## config.mk

```make
export PLATFORM = ihp-sg13g2
export DESIGN_NAME = sprite_draw_sequencer
export DESIGN_NICKNAME = d
export VERILOG_FILES = /design/src/rtl/draw_pkg.sv /design/src/rtl/rect_raster.sv /design/src/rtl/sprite_draw_sequencer.sv
export SDC_FILE = /design/constraint.sdc
export NUM_CORES = 1
export LEC_CHECK = 0
export BUFFER_PORTS_ARGS = -buffer_cell sg13g2_buf_4
export CAP_MARGIN = 20
export CORE_ASPECT_RATIO = 0.6
export CORE_MARGIN = 22
export CORE_UTILIZATION = 60
export CTS_BUF_LIST = sg13g2_buf_4 sg13g2_buf_8 sg13g2_buf_16
export DETAILED_ROUTE_END_ITERATION = 12
export HOLD_SLACK_MARGIN = 0.06
export PLACE_DENSITY = 0.83
export RECOVER_POWER = 50
export SLEW_MARGIN = 30
export SYNTH_ARGS = -nofsm -noshare
export SYNTH_HDL_FRONTEND = slang
export SYNTH_SLANG_ARGS = --single-unit
```

## constraint.sdc

```tcl
create_clock -name clk -period 2.6 [get_ports clk]
set_input_delay 0.13 -clock clk [delete_from_list [all_inputs] [get_ports clk]]
set_output_delay 0.13 -clock clk [all_outputs]
set_load 0.03 [all_outputs]
```

## src/rtl/draw_pkg.sv

```systemverilog
// Shared types and default geometry for the VGA object-drawing path.
package draw_pkg;

  typedef enum logic [2:0] {IDLE, LOAD, SEL, PIX, DONE} state_e;
  typedef enum logic {ERASE, DRAW} pass_e;

  localparam int SCREEN_W = 160;
  localparam int SCREEN_H = 120;

  localparam int DEF_NUM_OBJ = 5;
  localparam int DEF_X_W     = 8;
  localparam int DEF_Y_W     = 7;
  localparam int DEF_DIM_W   = 5;
  localparam int DEF_COL_W   = 3;

endpackage

```

## src/rtl/rect_raster.sv

```systemverilog
// Rasterises one rectangle row-major, one clipped pixel per cycle; the first pixel is
// registered on the go edge, last flags the final pixel. No backpressure: always advances.
module rect_raster
  import draw_pkg::*;
#(
  parameter int X_W   = DEF_X_W,
  parameter int Y_W   = DEF_Y_W,
  parameter int DIM_W = DEF_DIM_W,
  parameter int COL_W = DEF_COL_W
) (
  input  logic             clk,
  input  logic             reset,
  input  logic             go,
  input  logic [X_W-1:0]   x,
  input  logic [Y_W-1:0]   y,
  input  logic [DIM_W-1:0] w,
  input  logic [DIM_W-1:0] h,
  input  logic [COL_W-1:0] colour,
  output logic [X_W-1:0]   pixX,
  output logic [Y_W-1:0]   pixY,
  output logic [COL_W-1:0] pixColour,
  output logic             pixPlot,
  output logic             last
);

  logic [X_W-1:0]   baseX;
  logic [Y_W-1:0]   baseY;
  logic [DIM_W-1:0] lastCol, lastRow, colCnt, rowCnt;
  logic             active;

  logic [DIM_W-1:0] nextCol, nextRow, srcCol, srcRow, srcLastCol, srcLastRow;
  logic [X_W-1:0]   srcX;
  logic [Y_W-1:0]   srcY;
  logic [X_W:0]     sumX;
  logic [Y_W:0]     sumY;
  logic             emitLast;
  logic             emitOk;

  // On go the pixel comes from the new rectangle's origin, otherwise from the advanced counters.
  always_comb begin
    nextCol = colCnt + DIM_W'(1);
    nextRow = rowCnt;
    if (colCnt == lastCol) begin
      nextCol = '0;
      nextRow = rowCnt + DIM_W'(1);
    end
    if (go) begin
      srcX       = x;
      srcY       = y;
      srcCol     = '0;
      srcRow     = '0;
      srcLastCol = w - DIM_W'(1);
      srcLastRow = h - DIM_W'(1);
    end else begin
      srcX       = baseX;
      srcY       = baseY;
      srcCol     = nextCol;
      srcRow     = nextRow;
      srcLastCol = lastCol;
      srcLastRow = lastRow;
    end
    // One extra bit catches pixels falling off the coordinate range.
    sumX     = {1'b0, srcX} + (X_W+1)'(srcCol);
    sumY     = {1'b0, srcY} + (Y_W+1)'(srcRow);
    emitOk   = !sumX[X_W] && !sumY[Y_W];
    emitLast = (srcCol == srcLastCol) && (srcRow == srcLastRow);
  end

  always_ff @(posedge clk) begin
    if (!reset) begin
      baseX     <= '0;
      baseY     <= '0;
      lastCol   <= '0;
      lastRow   <= '0;
      colCnt    <= '0;
      rowCnt    <= '0;
      active    <= 1'b0;
      pixX      <= '0;
      pixY      <= '0;
      pixColour <= '0;
      pixPlot   <= 1'b0;
      last      <= 1'b0;
    end else if (go) begin
      baseX     <= x;
      baseY     <= y;
      lastCol   <= srcLastCol;
      lastRow   <= srcLastRow;
      colCnt    <= '0;
      rowCnt    <= '0;
      active    <= 1'b1;
      pixX      <= sumX[X_W-1:0];
      pixY      <= sumY[Y_W-1:0];
      pixColour <= colour;
      pixPlot   <= emitOk;
      last      <= emitLast;
    end else if (active) begin
      if (last) begin
        active  <= 1'b0;
        pixPlot <= 1'b0;
        last    <= 1'b0;
      end else begin
        colCnt  <= nextCol;
        rowCnt  <= nextRow;
        pixX    <= sumX[X_W-1:0];
        pixY    <= sumY[Y_W-1:0];
        pixPlot <= emitOk;
        last    <= emitLast;
      end
    end
  end

endmodule

```

## src/rtl/sprite_draw_sequencer.sv

```systemverilog
// Snapshots NUM_OBJ objects on start, optionally erases last frame's positions, then draws each.
// done at cycle 2 + passes*NUM_OBJ + pixels after start; start while busy is dropped, no plot backpressure.
module sprite_draw_sequencer
  import draw_pkg::*;
#(
  parameter int NUM_OBJ               = DEF_NUM_OBJ,
  parameter int X_W                   = DEF_X_W,
  parameter int Y_W                   = DEF_Y_W,
  parameter int DIM_W                 = DEF_DIM_W,
  parameter int COL_W                 = DEF_COL_W,
  parameter logic [COL_W-1:0] BG_COLOUR = '0
) (
  input  logic                     clk,
  input  logic                     reset,
  input  logic                     start,
  input  logic                     erase_first,
  input  logic [NUM_OBJ*X_W-1:0]   obj_x,
  input  logic [NUM_OBJ*Y_W-1:0]   obj_y,
  input  logic [NUM_OBJ*DIM_W-1:0] obj_w,
  input  logic [NUM_OBJ*DIM_W-1:0] obj_h,
  input  logic [NUM_OBJ*COL_W-1:0] obj_c,
  input  logic [NUM_OBJ-1:0]       obj_en,
  output logic [X_W-1:0]           vga_x,
  output logic [Y_W-1:0]           vga_y,
  output logic [COL_W-1:0]         vga_colour,
  output logic                     vga_plot,
  output logic                     busy,
  output logic                     done
);

  localparam int IDX_W = (NUM_OBJ > 1) ? $clog2(NUM_OBJ) : 1;

  state_e           state;
  pass_e            pass;
  logic             eraseReq;
  logic [IDX_W-1:0] objIdx;

  logic [NUM_OBJ*X_W-1:0]   curX,  prevX;
  logic [NUM_OBJ*Y_W-1:0]   curY,  prevY;
  logic [NUM_OBJ*DIM_W-1:0] curW,  prevW;
  logic [NUM_OBJ*DIM_W-1:0] curH,  prevH;
  logic [NUM_OBJ*COL_W-1:0] curC;
  logic [NUM_OBJ-1:0]       curEn, prevEn;

  logic [X_W-1:0]   selX;
  logic [Y_W-1:0]   selY;
  logic [DIM_W-1:0] selW, selH;
  logic [COL_W-1:0] selC;
  logic             selEn;
  logic             drawable;
  logic             go;
  logic             rasterLast;
  logic             advance;
  logic             lastObj;

  // Erase pass reads last frame's geometry in the background colour; draw pass reads this frame.
  always_comb begin
    if (pass == ERASE) begin
      selX  = prevX[objIdx*X_W +: X_W];
      selY  = prevY[objIdx*Y_W +: Y_W];
      selW  = prevW[objIdx*DIM_W +: DIM_W];
      selH  = prevH[objIdx*DIM_W +: DIM_W];
      selC  = BG_COLOUR;
      selEn = prevEn[objIdx];
    end else begin
      selX  = curX[objIdx*X_W +: X_W];
      selY  = curY[objIdx*Y_W +: Y_W];
      selW  = curW[objIdx*DIM_W +: DIM_W];
      selH  = curH[objIdx*DIM_W +: DIM_W];
      selC  = curC[objIdx*COL_W +: COL_W];
      selEn = curEn[objIdx];
    end
    drawable = selEn && (selW != '0) && (selH != '0);
    go       = (state == SEL) && drawable;
    advance  = ((state == SEL) && !drawable) || ((state == PIX) && rasterLast);
    lastObj  = (objIdx == IDX_W'(NUM_OBJ - 1));
  end

  always_ff @(posedge clk) begin
    if (!reset) begin
      state    <= IDLE;
      pass     <= DRAW;
      eraseReq <= 1'b0;
      objIdx   <= '0;
      busy     <= 1'b0;
      done     <= 1'b0;
      curX     <= '0;
      curY     <= '0;
      curW     <= '0;
      curH     <= '0;
      curC     <= '0;
      curEn    <= '0;
      prevX    <= '0;
      prevY    <= '0;
      prevW    <= '0;
      prevH    <= '0;
      prevEn   <= '0;
    end else begin
      case (state)
        IDLE: begin
          done <= 1'b0;
          if (start) begin
            eraseReq <= erase_first;
            busy     <= 1'b1;
            state    <= LOAD;
          end
        end
        LOAD: begin
          curX   <= obj_x;
          curY   <= obj_y;
          curW   <= obj_w;
          curH   <= obj_h;
          curC   <= obj_c;
          curEn  <= obj_en;
          objIdx <= '0;
          pass   <= eraseReq ? ERASE : DRAW;
          state  <= SEL;
        end
        SEL, PIX: begin
          if (advance) begin
            if (!lastObj) begin
              objIdx <= objIdx + IDX_W'(1);
              state  <= SEL;
            end else if (pass == ERASE) begin
              pass   <= DRAW;
              objIdx <= '0;
              state  <= SEL;
            end else begin
              done  <= 1'b1;
              state <= DONE;
            end
          end else if (state == SEL) begin
            state <= PIX;
          end
        end
        DONE: begin
          done   <= 1'b0;
          busy   <= 1'b0;
          prevX  <= curX;
          prevY  <= curY;
          prevW  <= curW;
          prevH  <= curH;
          prevEn <= curEn;
          state  <= IDLE;
        end
        default: state <= IDLE;
      endcase
    end
  end

  rect_raster #(
    .X_W   (X_W),
    .Y_W   (Y_W),
    .DIM_W (DIM_W),
    .COL_W (COL_W)
  ) u_raster (
    .clk       (clk),
    .reset     (reset),
    .go        (go),
    .x         (selX),
    .y         (selY),
    .w         (selW),
    .h         (selH),
    .colour    (selC),
    .pixX      (vga_x),
    .pixY      (vga_y),
    .pixColour (vga_colour),
    .pixPlot   (vga_plot),
    .last      (rasterLast)
  );

endmodule

```

==> impl_summary.md, run 1 <==
STA
Setup violations remaining at the end of the flow were counted as 0. The worst-margin pin slew is 518 ps. Between clock sinks in the finished design, the worst skew comes to a little under 10 ps.

The highest attainable clock frequency is approximately 400 MHz. The number of max-fanout violations in the final report is 0. The count of pins over their slew limit came to 0.

The count of endpoints failing hold in the final timing report was 0. Headroom to the max-slew limit came out at 79.3%. Across all setup checks in the final design, the least slack found is approximately 110 ps. The final critical-path share of the clock period is between 90 and 100%. Subtracting the final worst setup slack from the clock period gives around 2500 ps.

Route
In the routed layout, each cell is associated on average with a via count of about 6.2. Summing over every cut layer, the via total after detailed routing is between 15000 and 20000. The Metal2 routed wirelength after detailed routing is between 40000 and 50000 µm. The per-cell routed wire length is ~29 µm. The post-detailed-routing wire length is 80300 µm. The routed wire length on Metal4 is roughly 4200 µm. The count of nets left with antenna violations once routing finished came out at 0. The DRC marker count from the first detailed-route iteration is 1141. The DRC violation count after routing is 0. The detailed-router iteration count before antenna repair is 5. The detailed-routed wire length on Metal3 is 35800 µm.

Worst setup path
The slowest cell on the critical path is a221oi_1. The largest single stage delay on the critical path is around 310 ps. The critical path goes through nor2_2, buf_1, nand3_1, mux2_1, a221oi_1, nor4_2, a221oi_1, nand2_1, buf_2, buf_2, nor3_2, a21o_1. The kind of start point of the critical path is a flip-flop.

The required time at the endpoint of the critical path is about 2800 ps. The critical path is of the flip-flop to flip-flop type. The sort of element at the end of the critical path is a flip-flop.

The maximum fanout along the worst path is 8. At the worst endpoint, the arrival time is between 2000 and 3000 ps.

CTS
In this run, CTS created clock tree buffers numbering 52. The H-tree generated during clock tree synthesis spans 3 levels. TritonCTS built the clock tree. The clock input transition at the sequential cells of the worst setup and hold paths is ~30 ps. The latest clock arrival within the worst-skew pair is between 200 and 300 ps. The maximum buffer depth of the clock tree is 3.

The CTS root buffer is buf_16. Counting every sink on the clock net gives between 300 and 400.

Pwr
Cell internal power was estimated by the tool at about 11000 µW. The worst-case IR drop observed on VDD is roughly 0.0066 V. The clock network fraction of design power is a little under two fifths. The switching power is approximately 2200 µW. The switching share of power is between 15 and 20%.

Per report_power, the sequential group accounts for 56.0% of the total. The leakage power of the design is just over 1 µW. The power per standard cell area is roughly 300 mW/mm². The combinational share of power is 7.0%.

Layout
The number of antenna diodes in the final layout is 0. At the end of the flow, the number of nets in the layout was 2874. Of the cells placed in the final design, the portion with a size suffix greater than 1 is under 10%.

At the end of the flow the core is filled with cells to between 70% and 80%. Relative to the synthesized area, the layout overhead comes to 29.6%.

Floorplanning
The floorplan die height is ~230 µm. Measured along the x axis, the die boundary spans around 350 µm. The count of boundary I/O pins is 170. The number of well-tap cells placed is 0.

The floorplan row count is 47. For this configuration, the core starts out at a cell density of around three fifths. The total area inside the core boundary comes to between 0.05 and 0.06 mm². The floorplan step defined a die boundary enclosing a little under 0.08 mm².

Hold path
The worst hold path belongs to the class input port to flip-flop.

Yosys
The netlist uses 38 different library cells. dfrbpq_1 takes more of the synthesized area than any other cell. The portion of synthesized area spent on multiplexers is 7.42%. The number of instances in the synthesized netlist is 1971. The post-synthesis share of cell area spent on and, or, nand and nor gates is between 20% and 30%. The total of flip-flops plus latches after synthesis is between 300 and 400. Dividing the synthesized area by the synthesized cell count gives between 15 and 20 µm².

Sequential elements use roughly 51% of the synthesized area. The share of the synthesized area in the top cell type is about half. The number of warnings issued by yosys is 1.

The synthesized netlist devotes between 1.5 and 2% of its cell area to XOR and XNOR gates. The synthesized netlist occupies a cell area of about 0.033 mm². The largest family of logic cells by synthesized area is simple AND/OR/NAND/NOR gates.

The synthesized netlist devotes a little over an eighth of its cell area to compound gates. For this run, the leading register cell type out of synthesis is dfrbpq_1. By area the synthesized netlist is led by dfrbpq_1 (51%), a21oi_1 (9.3%), nand2_1 (7.5%).

Place
The number of input and output port buffers inserted is about 170. The sum of net half-perimeters after detailed placement is around 57000 µm. OpenSTA, run right after detailed placement, puts the worst setup slack at 66.5 ps.

Routability-driven placement finished with a final weighted congestion of approximately 0.55.

Global routing
The number of global-route vias before repair is 17200. Global routing finished with a remaining overflow of 0. Entering global routing, the biggest net connects 9 pins. Global routing consumed, over all layers together, between 10% and 20% of the routing resources. The global-route wire length before repair is between 100000 and 150000 µm.

The number of antenna violations at the first check in global routing was 0.

Status
The run finished with clean final reports.

Run
Max-cap violations in this run came to 0.
[registers in the layout, summed over array words and instances (netlist names), 8 cells and up]
signal,cells
u_raster.baseX,8
u_raster.pixX,8
curX,40
curC,15
curY,35
prevX,40
curW,25
prevH,25
prevY,35
curH,25
prevW,25
[cells by family (layout without fill, tap and decap cells)]
| group | count (synthesis) | after routing |
|---|---|---|
| XOR/XNOR | 44 | 44 |
| flip-flops | 341 | 341 |
| multiplexers | 81 | 81 |
| buffers and inverters | 236 | 654 |
| AO/OA/AOI/OAI | 454 | 454 |
| AND/OR/NAND/NOR | 814 | 814 |
| other | 1 | 341 |
[cell usage after synthesis, types with 27 or more instances]
cell	instances
nand2_1	343
dfrbpq_1	341
a21oi_1	340
buf_1	173
nand3_1	156
nand2b_1	153
nor2_1	52
mux4_1	49
o21ai_1	39
xnor2_1	33
mux2_1	32
a22oi_1	31
a221oi_1	28
inv_1	27
[critical path, delay by kind of cell (launching register included)]
kind            cells  cell delay (ps)
flops               1              280
buf+inv             3              500
compound gates      3              620
simple gates        5              830
mux                 1              150
[power by group through the flow]
stage	Combinational [µW]	Clock (µW)	Sequential [µW]
2_1_floorplan	484	0	7360
3_3_place_gp	729	0	7400
3_5_place_dp	749	0	7400
4_1_cts	892	4810	7350
5_1_grt	992	5020	7360
6_report	925	4850	7350
[metal layers]
metal   track usage, %  share of wire (%)
Metal5               0             0.0025
Metal4           0.480                5.2
Metal3            21.1                 45
Metal2            32.4                 50
[what timing repair did]
action / CTS / global route
hold buffers: 142 / 0
endpoints found under the setup margin: 0 / 26
setup buffers: 0 / 5
resized for setup: 0 / 3
endpoints found under the hold margin: 143 / 0
[through the flow]
stage	total power [µW]	TNS [ps]	area (µm²)	hold WS [ps]	std cells
final	13100	0	42800	105	2729
after global routing	13400	-9.88	42800	72.5	2729
after CTS	13100	0	42900	64.2	2724
after detailed placement	8150	0	38000	290	2524
after global placement	8130	0	38000	287	2524
after floorplan	7840	0	35500	236	2311
[placed cells by master, fill, tap and decap left out, types with 2 or more instances in the layout]
cell / synthesis / routed
a22oi_1: 31 / 31
or4_1: 2 / 2
nand3b_1: 12 / 12
inv_1: 27 / 27
o21ai_1: 39 / 39
a21oi_2: 2 / 2
buf_8: 10 / 2
buf_1: 173 / 267
dfrbpq_1: 341 / 341
and4_1: 2 / 2
dlygate4sd3_1: 0 / 142
a221oi_1: 28 / 28
nand3_1: 156 / 156
tiehi: 1 / 341
nor2b_1: 7 / 7
buf_2: 13 / 11
nor3_1: 24 / 24
nor2_1: 52 / 52
nor4_1: 5 / 5
nand4_1: 9 / 9
xor2_1: 11 / 11
nand2b_1: 153 / 153
or3_1: 5 / 5
and3_1: 7 / 7
mux4_1: 49 / 49
mux2_1: 32 / 32
xnor2_1: 33 / 33
nand2_1: 343 / 343
or2_1: 9 / 9
a21oi_1: 340 / 340
a21o_1: 14 / 14
and2_1: 22 / 22
buf_16: 1 / 57
nor2_2: 2 / 2
buf_4: 11 / 147
nor3_2: 2 / 2
[layout make-up]
cell class	instances	area, µm²
clock buffers	58	2610
fillers	1936	11000
inverters	28	154
multi-input cells	1393	14300
flip-flops and latches	341	16700
tie cells	341	2470
repair buffers	568	6510
[final timing paths]
path                            startpoint                to  slack (ps)  depth (start not counted)
worst max-delay path             objIdx[0]  u_raster.pixX[6]         110                         12
worst min-delay path             obj_en[3]          curEn[3]         100                          3
worst min register to register   prevY[20]         prevY[20]         300                          2
worst max register to register   objIdx[0]  u_raster.pixX[6]         110                         12
No activity file was read; power rests on OpenSTA's default activity.
==> run 2, diff against run 1 <==
--- a/config.mk
+++ b/config.mk
@@ -13,7 +13,7 @@
 export CTS_BUF_LIST = sg13g2_buf_4 sg13g2_buf_8 sg13g2_buf_16
 export DETAILED_ROUTE_END_ITERATION = 12
 export HOLD_SLACK_MARGIN = 0.06
-export PLACE_DENSITY = 0.83
+export PLACE_DENSITY = 0.92
 export RECOVER_POWER = 50
 export SLEW_MARGIN = 30
 export SYNTH_ARGS = -nofsm -noshare
==> run 2 against run 1 <==
Via count grew 9.8%. Sequential share of layout area down 0.11 points. Worst hold slack lost 16 ps. Non-clock buffer count rose by 6. Highest routed layer unchanged.
==> impl_summary.md, run 2 (synthesis results as in run 1) <==
Worst setup path
The sort of element at the end of the critical path is a flip-flop. The required time at the endpoint of the critical path came to 2750 ps (about the same). The signal on the critical path passes through buf_2, buf_8, buf_1, buf_1, buf_2, mux4_1, a221oi_1, a21o_1, nor3_2, a21o_1. The critical path launch point is objIdx[0].

The path type of the worst setup path is flip-flop to flip-flop. The maximum fanout along the worst path is 8 (unchanged). STA classifies the critical path startpoint as a flip-flop. The slowest cell on the critical path is buf_1. The longest individual stage delay on the worst path is 400 ps (+90 ps). In this run the critical register-to-register path is launched from objIdx[0]. The critical path arrival is 2750 ps (+100 ps).

Global routing
The number of antenna violations at the first check in global routing was 0 (unchanged). The pin count of the biggest net entering global routing is 9 (unchanged). The global-route congestion overflow total is 0 (unchanged). The layer flagged by global routing as most heavily used is Metal2. The fraction of Metal4 tracks used by global routing came to 2.37% (+1.9 points).

The total routing usage reported by global routing is 14.8% (+1.6 points). The Metal2 capacity usage during global routing is 36.5% (+4.1 points). The number of global-route vias before repair is 18100 (+5.0%). The global-route wire length before repair came to 137000 µm (+10%). The global-route track usage on Metal3 was 22.1% (+0.98 points).

Pwr
The leakage power of the design came to 1.06 µW (+3.7%). The power consumption is 13200 µW (+0.83%). The worst supply voltage drop on vdd is 0.00641 V (-2.3%). The power per standard cell area came to 309 mW/mm² (+0.54%).

Floorplanning
The die extent in x is 347 µm (unchanged). The floorplan row count is 47 (unchanged). The number of well-tap cells placed is 0 (unchanged). The count of boundary I/O pins is 170 (unchanged).

The standard cell core area was 0.0537 mm² (unchanged). The floorplan die height came to 226 µm (unchanged). The area of the die came to 0.0782 mm² (unchanged). The initial core utilization is 61.4% (unchanged).

STA
The tightest slew margin relative to the limit is 82.6% (+3.3 points). The setup-violating endpoint count in the final report is 0 (unchanged). The number of max-fanout violations in the final report came to 0 (unchanged). The total negative setup slack is 0 ps (unchanged). The count of endpoints failing hold in the final timing report is 0 (unchanged). The setup clock skew after layout is 11.0 ps (+1.36 ps). The final critical-path share of the clock period is 99.9% (+4.0 points).

The highest attainable clock frequency came to 385 MHz (-4.0%). The count of pins over their slew limit is 0 (unchanged). The time the worst path needs with I/O delays and setup is 2600 ps (+104 ps). The minimum hold slack is 89.0 ps (-15.9 ps). The worst-margin pin slew came to 436 ps (-81.6 ps).

Route
The per-cell routed wire length came to 33.6 µm (+14%). The post-detailed-routing wire length was 91900 µm (+14%). The total vias in the final route was 18500 (+9.8%).

The post-detailed-route via-to-cell ratio is 6.76 (+9.5%). The number of nets with antenna violations after detailed routing is 0 (unchanged). The detailed-router iteration count before antenna repair was 5 (unchanged). The DRC marker count from the first detailed-route iteration was 1743 (+53%). The detailed-routed wire length on Metal3 was 38000 µm (+6.1%).

The Metal2 routed wirelength after detailed routing was 42500 µm (+5.5%). The DRC violation count after routing is 0 (unchanged). The routed wire length on Metal4 is 10900 µm (+160%).

Hold path
The startpoint identified for the worst hold timing path is obj_c[9]. The worst hold path class is input port to flip-flop.

Layout
The fraction of final layout cells with drive strength greater than 1 is 8.59% (+0.31 points). The largest registers in the layout are curX (40), prevX (40). The post-layout instance count excluding filler cells came to 2735 (+0.22%). The number of fill cells in the layout is 1725 (-11%). The sequential standard cell area is 0.0167 mm² (about the same). The most common cell after layout, fill and taps aside is nand2_1. The post-route standard cell area excluding fillers is 0.0429 mm² (+0.29%). The number of nets at the end of the flow came to 2880 (+0.21%).

In the layout the commonest cells are nand2_1 (342), tiehi (341), a21oi_1 (340), dfrbpq_1 (340), buf_1 (262). The diode insertion count for antenna repair is 0 (unchanged). Compared with the post-synthesis result, the final layout area differs by 30.0%. The multi-input logic area is 0.0143 mm² (about the same).

CTS
The TritonCTS clock tree is done. The latest clock arrival within the worst-skew pair is 280 ps (about the same). The number of buffers created by CTS is 52 (unchanged). The maximum buffer depth of the clock tree is 3 (unchanged). The number of sinks on the clock net is 341 (unchanged). The number of H-tree branching levels is 3 (unchanged). The tree is rooted in a buf_16.

The clock input transition at the sequential cells of the worst setup and hold paths was 30 ps (about the same).

Place
The instance area at placement is 0.0380 mm² (-0.17%). The number of input and output port buffers inserted came to 169 (unchanged). The count of placed standard cells including taps was 2521 (-0.12%).

The sum of net half-perimeters after detailed placement is 58900 µm (+2.5%). The final weighted congestion in routability-driven placement is 0.544 (-0.95%).

Run
The max-capacitance violation count is 0 (unchanged).

Status
The flow ran to the end, and the final reports show no timing, DRC or antenna violations.
## run 2: changes by cell type in the layout (fill, tap and decap cells not counted), sizes merged
cell and change:
buf +2, dlygate4sd3 +4
## run 2: per-stage QoR
| stage | setup slack [ps] | util, % |
|---|---|---|
| after floorplan | 729 | - |
| after global placement | 199 | 70.6 |
| after detailed placement | 83.3 | 70.6 |
| after CTS | 11.1 | 79.9 |
| after global routing | -105 | 79.8 |
| final | 3.34 | 79.8 |
## run 2: timing repair
action | 4_1_cts | 5_1_grt
setup endpoints to repair | 0 | 51
hold endpoints to repair | 146 | 1
hold buffers | 145 | 1
gates resized for setup | 0 | 5
setup buffers | 0 | 10
## run 2: worst paths after layout
check | cells after the start | slack [ps] | end
worst max-delay path | 10 | 3 | u_raster.pixX[6]
worst min-delay path | 3 | 90 | curC[9]
worst max register to register | 10 | 3 | u_raster.pixX[6]
worst min register to register | 2 | 300 | prevY[14]
## run 2: power breakdown
group | total, µW | internal (µW) | switching (µW)
Clock | 4920 | 3220 | 1700
Sequential | 7350 | 7260 | 86.8
Combinational | 965 | 483 | 482
## run 2: worst max-delay path: cells and delay by family, from the launching register on
kind                   cells  cell delay (ps)
buffers and inverters      5             1420
AO/OA/AOI/OAI              3              470
multiplexers               1              310
flip-flops                 1              210
AND/OR/NAND/NOR            1               50
## run 2: cell type report
cell class	count	share of cell area, %
Clock buffer	58	6.08
Multi-Input combinational cell	1393	33.4
Tie cell	341	5.77
Sequential cell	341	39.0
Timing Repair Buffer	574	15.5
Inverter	28	0.360
## run 2: routing by layer
metal / share of wire [%] / vias to the layer above
Metal4: 12 / 67
Metal2: 46 / 8679
Metal3: 41 / 1456
Metal5: 0.53 / -
Metal1: - / 8282
==> run 3, diff against run 2 <==
--- a/config.mk
+++ b/config.mk
@@ -13,7 +13,7 @@
 export CTS_BUF_LIST = sg13g2_buf_4 sg13g2_buf_8 sg13g2_buf_16
 export DETAILED_ROUTE_END_ITERATION = 12
 export HOLD_SLACK_MARGIN = 0.06
-export PLACE_DENSITY = 0.92
+export PLACE_DENSITY_LB_ADDON = 0.05
 export RECOVER_POWER = 50
 export SLEW_MARGIN = 30
 export SYNTH_ARGS = -nofsm -noshare
==> run 3 against run 2 <==
Design area fell by 0.22%. First-iteration DRC count fell by 51%. Sequential share of layout area rose by 0.083 points. Critical path depth fell by 1. Die area did not move. Final cell count fell by 0.22%. Core utilization fell by 0.18 points. Largest power group unchanged. Sequential cell count did not move. Sequential power barely moved. Combinational power fell by 5.6%. Via count fell by 11%. Worst hold slack improved by 11 ps.
==> impl_summary.md, run 3 (synthesis results as in run 1) <==
Hold path
The startpoint identified for the worst hold timing path is obj_x[22]. For hold timing, the worst endpoint is curX[22]. The instance count along the most critical hold path is 3 (unchanged). The worst hold path class is input port to flip-flop.

Layout
The diode insertion count for antenna repair came to 0 (unchanged). The number of nets at the end of the flow is 2874 (-0.21%). The post-layout instance count excluding filler cells is 2729 (-0.22%). The fraction of final layout cells with drive strength greater than 1 is 8.17% (-0.42 points). The post-route standard cell area excluding fillers is 0.0428 mm² (-0.22%). In the final layout, the registers with the most flip-flops are curX (40), prevX (40).

The most common cell after layout, fill and taps aside is nand2_1. From synthesis to final layout, the design area changed by 29.7%. Leaving out fill and tap cells, the most frequent cells in the layout are nand2_1 (342), dfrbpq_1 (341), tiehi (341).

Route
The per-cell routed wire length is 27.7 µm (-18%). The detailed-router iteration count before antenna repair was 5 (unchanged). The DRC violation count after routing came to 0 (unchanged).

The post-detailed-route via-to-cell ratio was 6.00 (-11%). The DRC marker count from the first detailed-route iteration is 855 (-51%). The number of nets with antenna violations after detailed routing is 0 (unchanged). The post-detailed-routing wire length is 75600 µm (-18%). The total vias in the final route was 16400 (-11%).

Floorplanning
The die extent in x is 347 µm (unchanged). The area of the die is 0.0782 mm² (unchanged). The floorplan row count came to 47 (unchanged). The initial core utilization is 61.4% (unchanged). The count of boundary I/O pins is 170 (unchanged). The floorplan die height is 226 µm (unchanged). The number of well-tap cells placed came to 0 (unchanged).

The standard cell core area came to 0.0537 mm² (unchanged).

CTS
TritonCTS built the clock tree. The number of buffers created by CTS came to 52 (unchanged). The latest clock arrival within the worst-skew pair is 280 ps (about the same).

The maximum buffer depth of the clock tree is 3 (unchanged). The clock input transition at the sequential cells of the worst setup and hold paths is 30 ps (about the same). The number of sinks on the clock net is 341 (unchanged). The number of H-tree branching levels came to 3 (unchanged). The cell sitting at the root of the clock tree is a buf_16.

Status
The flow ran to the end, and the final reports show no timing, DRC or antenna violations.

Run
The max-capacitance violation count came to 0 (unchanged).

STA
The setup-violating endpoint count in the final report was 0 (unchanged). The number of max-fanout violations in the final report was 0 (unchanged). The count of endpoints failing hold in the final timing report is 0 (unchanged). The time the worst path needs with I/O delays and setup is 2410 ps (-190 ps). The tightest slew margin relative to the limit is 83.8% (+1.2 points). The count of pins over their slew limit was 0 (unchanged). The highest attainable clock frequency is 416 MHz (+7.9%). The slack of the critical path is 194 ps (+190 ps). The final critical-path share of the clock period is 92.5% (-7.3 points). The setup clock skew after layout came to 9.83 ps (-1.15 ps).

The worst-margin pin slew was 405 ps (-31.1 ps).

Global routing
The global-route wire length before repair is 118000 µm (-14%). The number of global-route vias before repair is 17000 (-5.9%). The fraction of Metal4 tracks used by global routing is 0.136% (-2.2 points).

The global-route track usage on Metal3 was 21.5% (-0.60 points). The Metal2 capacity usage during global routing is 29.6% (-6.8 points). The global-route congestion overflow total came to 0 (unchanged). In this run the most used layer during global routing was Metal2.

The total routing usage reported by global routing was 12.6% (-2.2 points). The pin count of the biggest net entering global routing is 9 (unchanged). The number of antenna violations at the first check in global routing came to 0 (unchanged).

Place
The pre-CTS worst setup slack was 146 ps (+63.0 ps). The instance area at placement is 0.0380 mm² (about the same). The sum of net half-perimeters after detailed placement was 56700 µm (-3.8%). The number of input and output port buffers inserted was 169 (unchanged). The final weighted congestion in routability-driven placement is 0.545 (+0.24%).

The count of placed standard cells including taps is 2520 (-0.040%).

Pwr
The leakage power of the design came to 0.994 µW (-6.1%). The power consumption is 13100 µW (-1.1%). The power per standard cell area is 306 mW/mm² (-0.91%). The worst supply voltage drop on vdd came to 0.0132 V (+110%).

Worst setup path
The critical path arrival is 2580 ps (-170 ps). The startpoint of the worst-slack reg-to-reg timing path is objIdx[0]. In this run the critical register-to-register path is captured at u_raster.baseY[5]. The kind of start point of the critical path is a flip-flop. The path type of the worst setup path is flip-flop to flip-flop. The maximum fanout along the worst path is 8 (unchanged).

The sort of element at the end of the critical path is a flip-flop. The depth of the worst register-to-register path is 9 (-1). The setup slack on the worst flop-to-flop path is 190 ps (+190 ps). The required time at the endpoint of the critical path is 2770 ps (+20 ps).
==> run 3: cell count changes in the layout (fill, tap and decap cells not counted) <==
cell | previous run | this run
buf_1 | 262 | 268
buf_2 | 13 | 6
buf_4 | 152 | 148
dfrbpq_1 | 340 | 341
dfrbpq_2 | 1 | 0
dlygate4sd3_1 | 146 | 145
==> run 3: worst max path at each step <==
| stage | from | to | slack [ps] | depth (start not counted) |
|---|---|---|---|---|
| 2_1_floorplan | objIdx[1] | u_raster.pixY[6] | 730 | 13 |
| 3_3_place_gp | objIdx[0] | u_raster.pixX[0] | 200 | 8 |
| 3_5_place_dp | objIdx[0] | u_raster.lastCol[3] | 150 | 11 |
| 4_1_cts | objIdx[0] | u_raster.lastCol[3] | 110 | 11 |
| 5_1_grt | objIdx[0] | u_raster.pixX[1] | -5 | 12 |
| 6_report | objIdx[0] | u_raster.baseY[5] | 190 | 9 |
==> run 3: where the power goes <==
| part | internal [µW] | switching (µW) |
|---|---|---|
| clock | 3210 | 1610 |
| sequential | 7270 | 82.2 |
| combinational | 477 | 434 |
| total | 11000 | 2130 |
==> run 3: final cells by class <==
cell class | instances | area (µm²)
flip-flops and latches | 341 | 16700
inverters | 28 | 154
tie cells | 341 | 2470
repair buffers | 568 | 6540
fillers | 2054 | 10900
multi-input cells | 1393 | 14300
clock buffers | 58 | 2610
==> run 3: what timing repair did <==
action / CTS / global route
hold endpoints to repair: 147 / 0
hold buffers: 145 / 0
setup buffers: 0 / 6
endpoints found under the setup margin: 0 / 19
gates resized for setup: 0 / 4
==> run 3: critical path: stages (launching register included) <==
cell and delay [ps]:
dfrbpq_1 330, buf_1 380, buf_1 260, buf_1 380
mux4_1 350, a221oi_1 150, a21oi_1 120, and2_1 130
a21o_1 110, and2_1 70
==> run 3: through the flow <==
stage | setup TNS, ps | hold WS [ps] | util (%)
finish | 0 | 99.7 | 79.7
CTS | 0 | 60.4 | 79.9
global placement | 0 | 286 | 70.7
detailed placement | 0 | 290 | 70.7
global route | -5.27 | 79.9 | 79.7
floorplan | 0 | 236 | -
==> run 3: per-layer routing <==
layer | wire length [µm] | vias to the layer above
Metal1 | - | 8282
Metal2 | 36900 | 7661
Metal3 | 36100 | 431
Metal4 | 2490 | 6
Metal5 | 48 | -
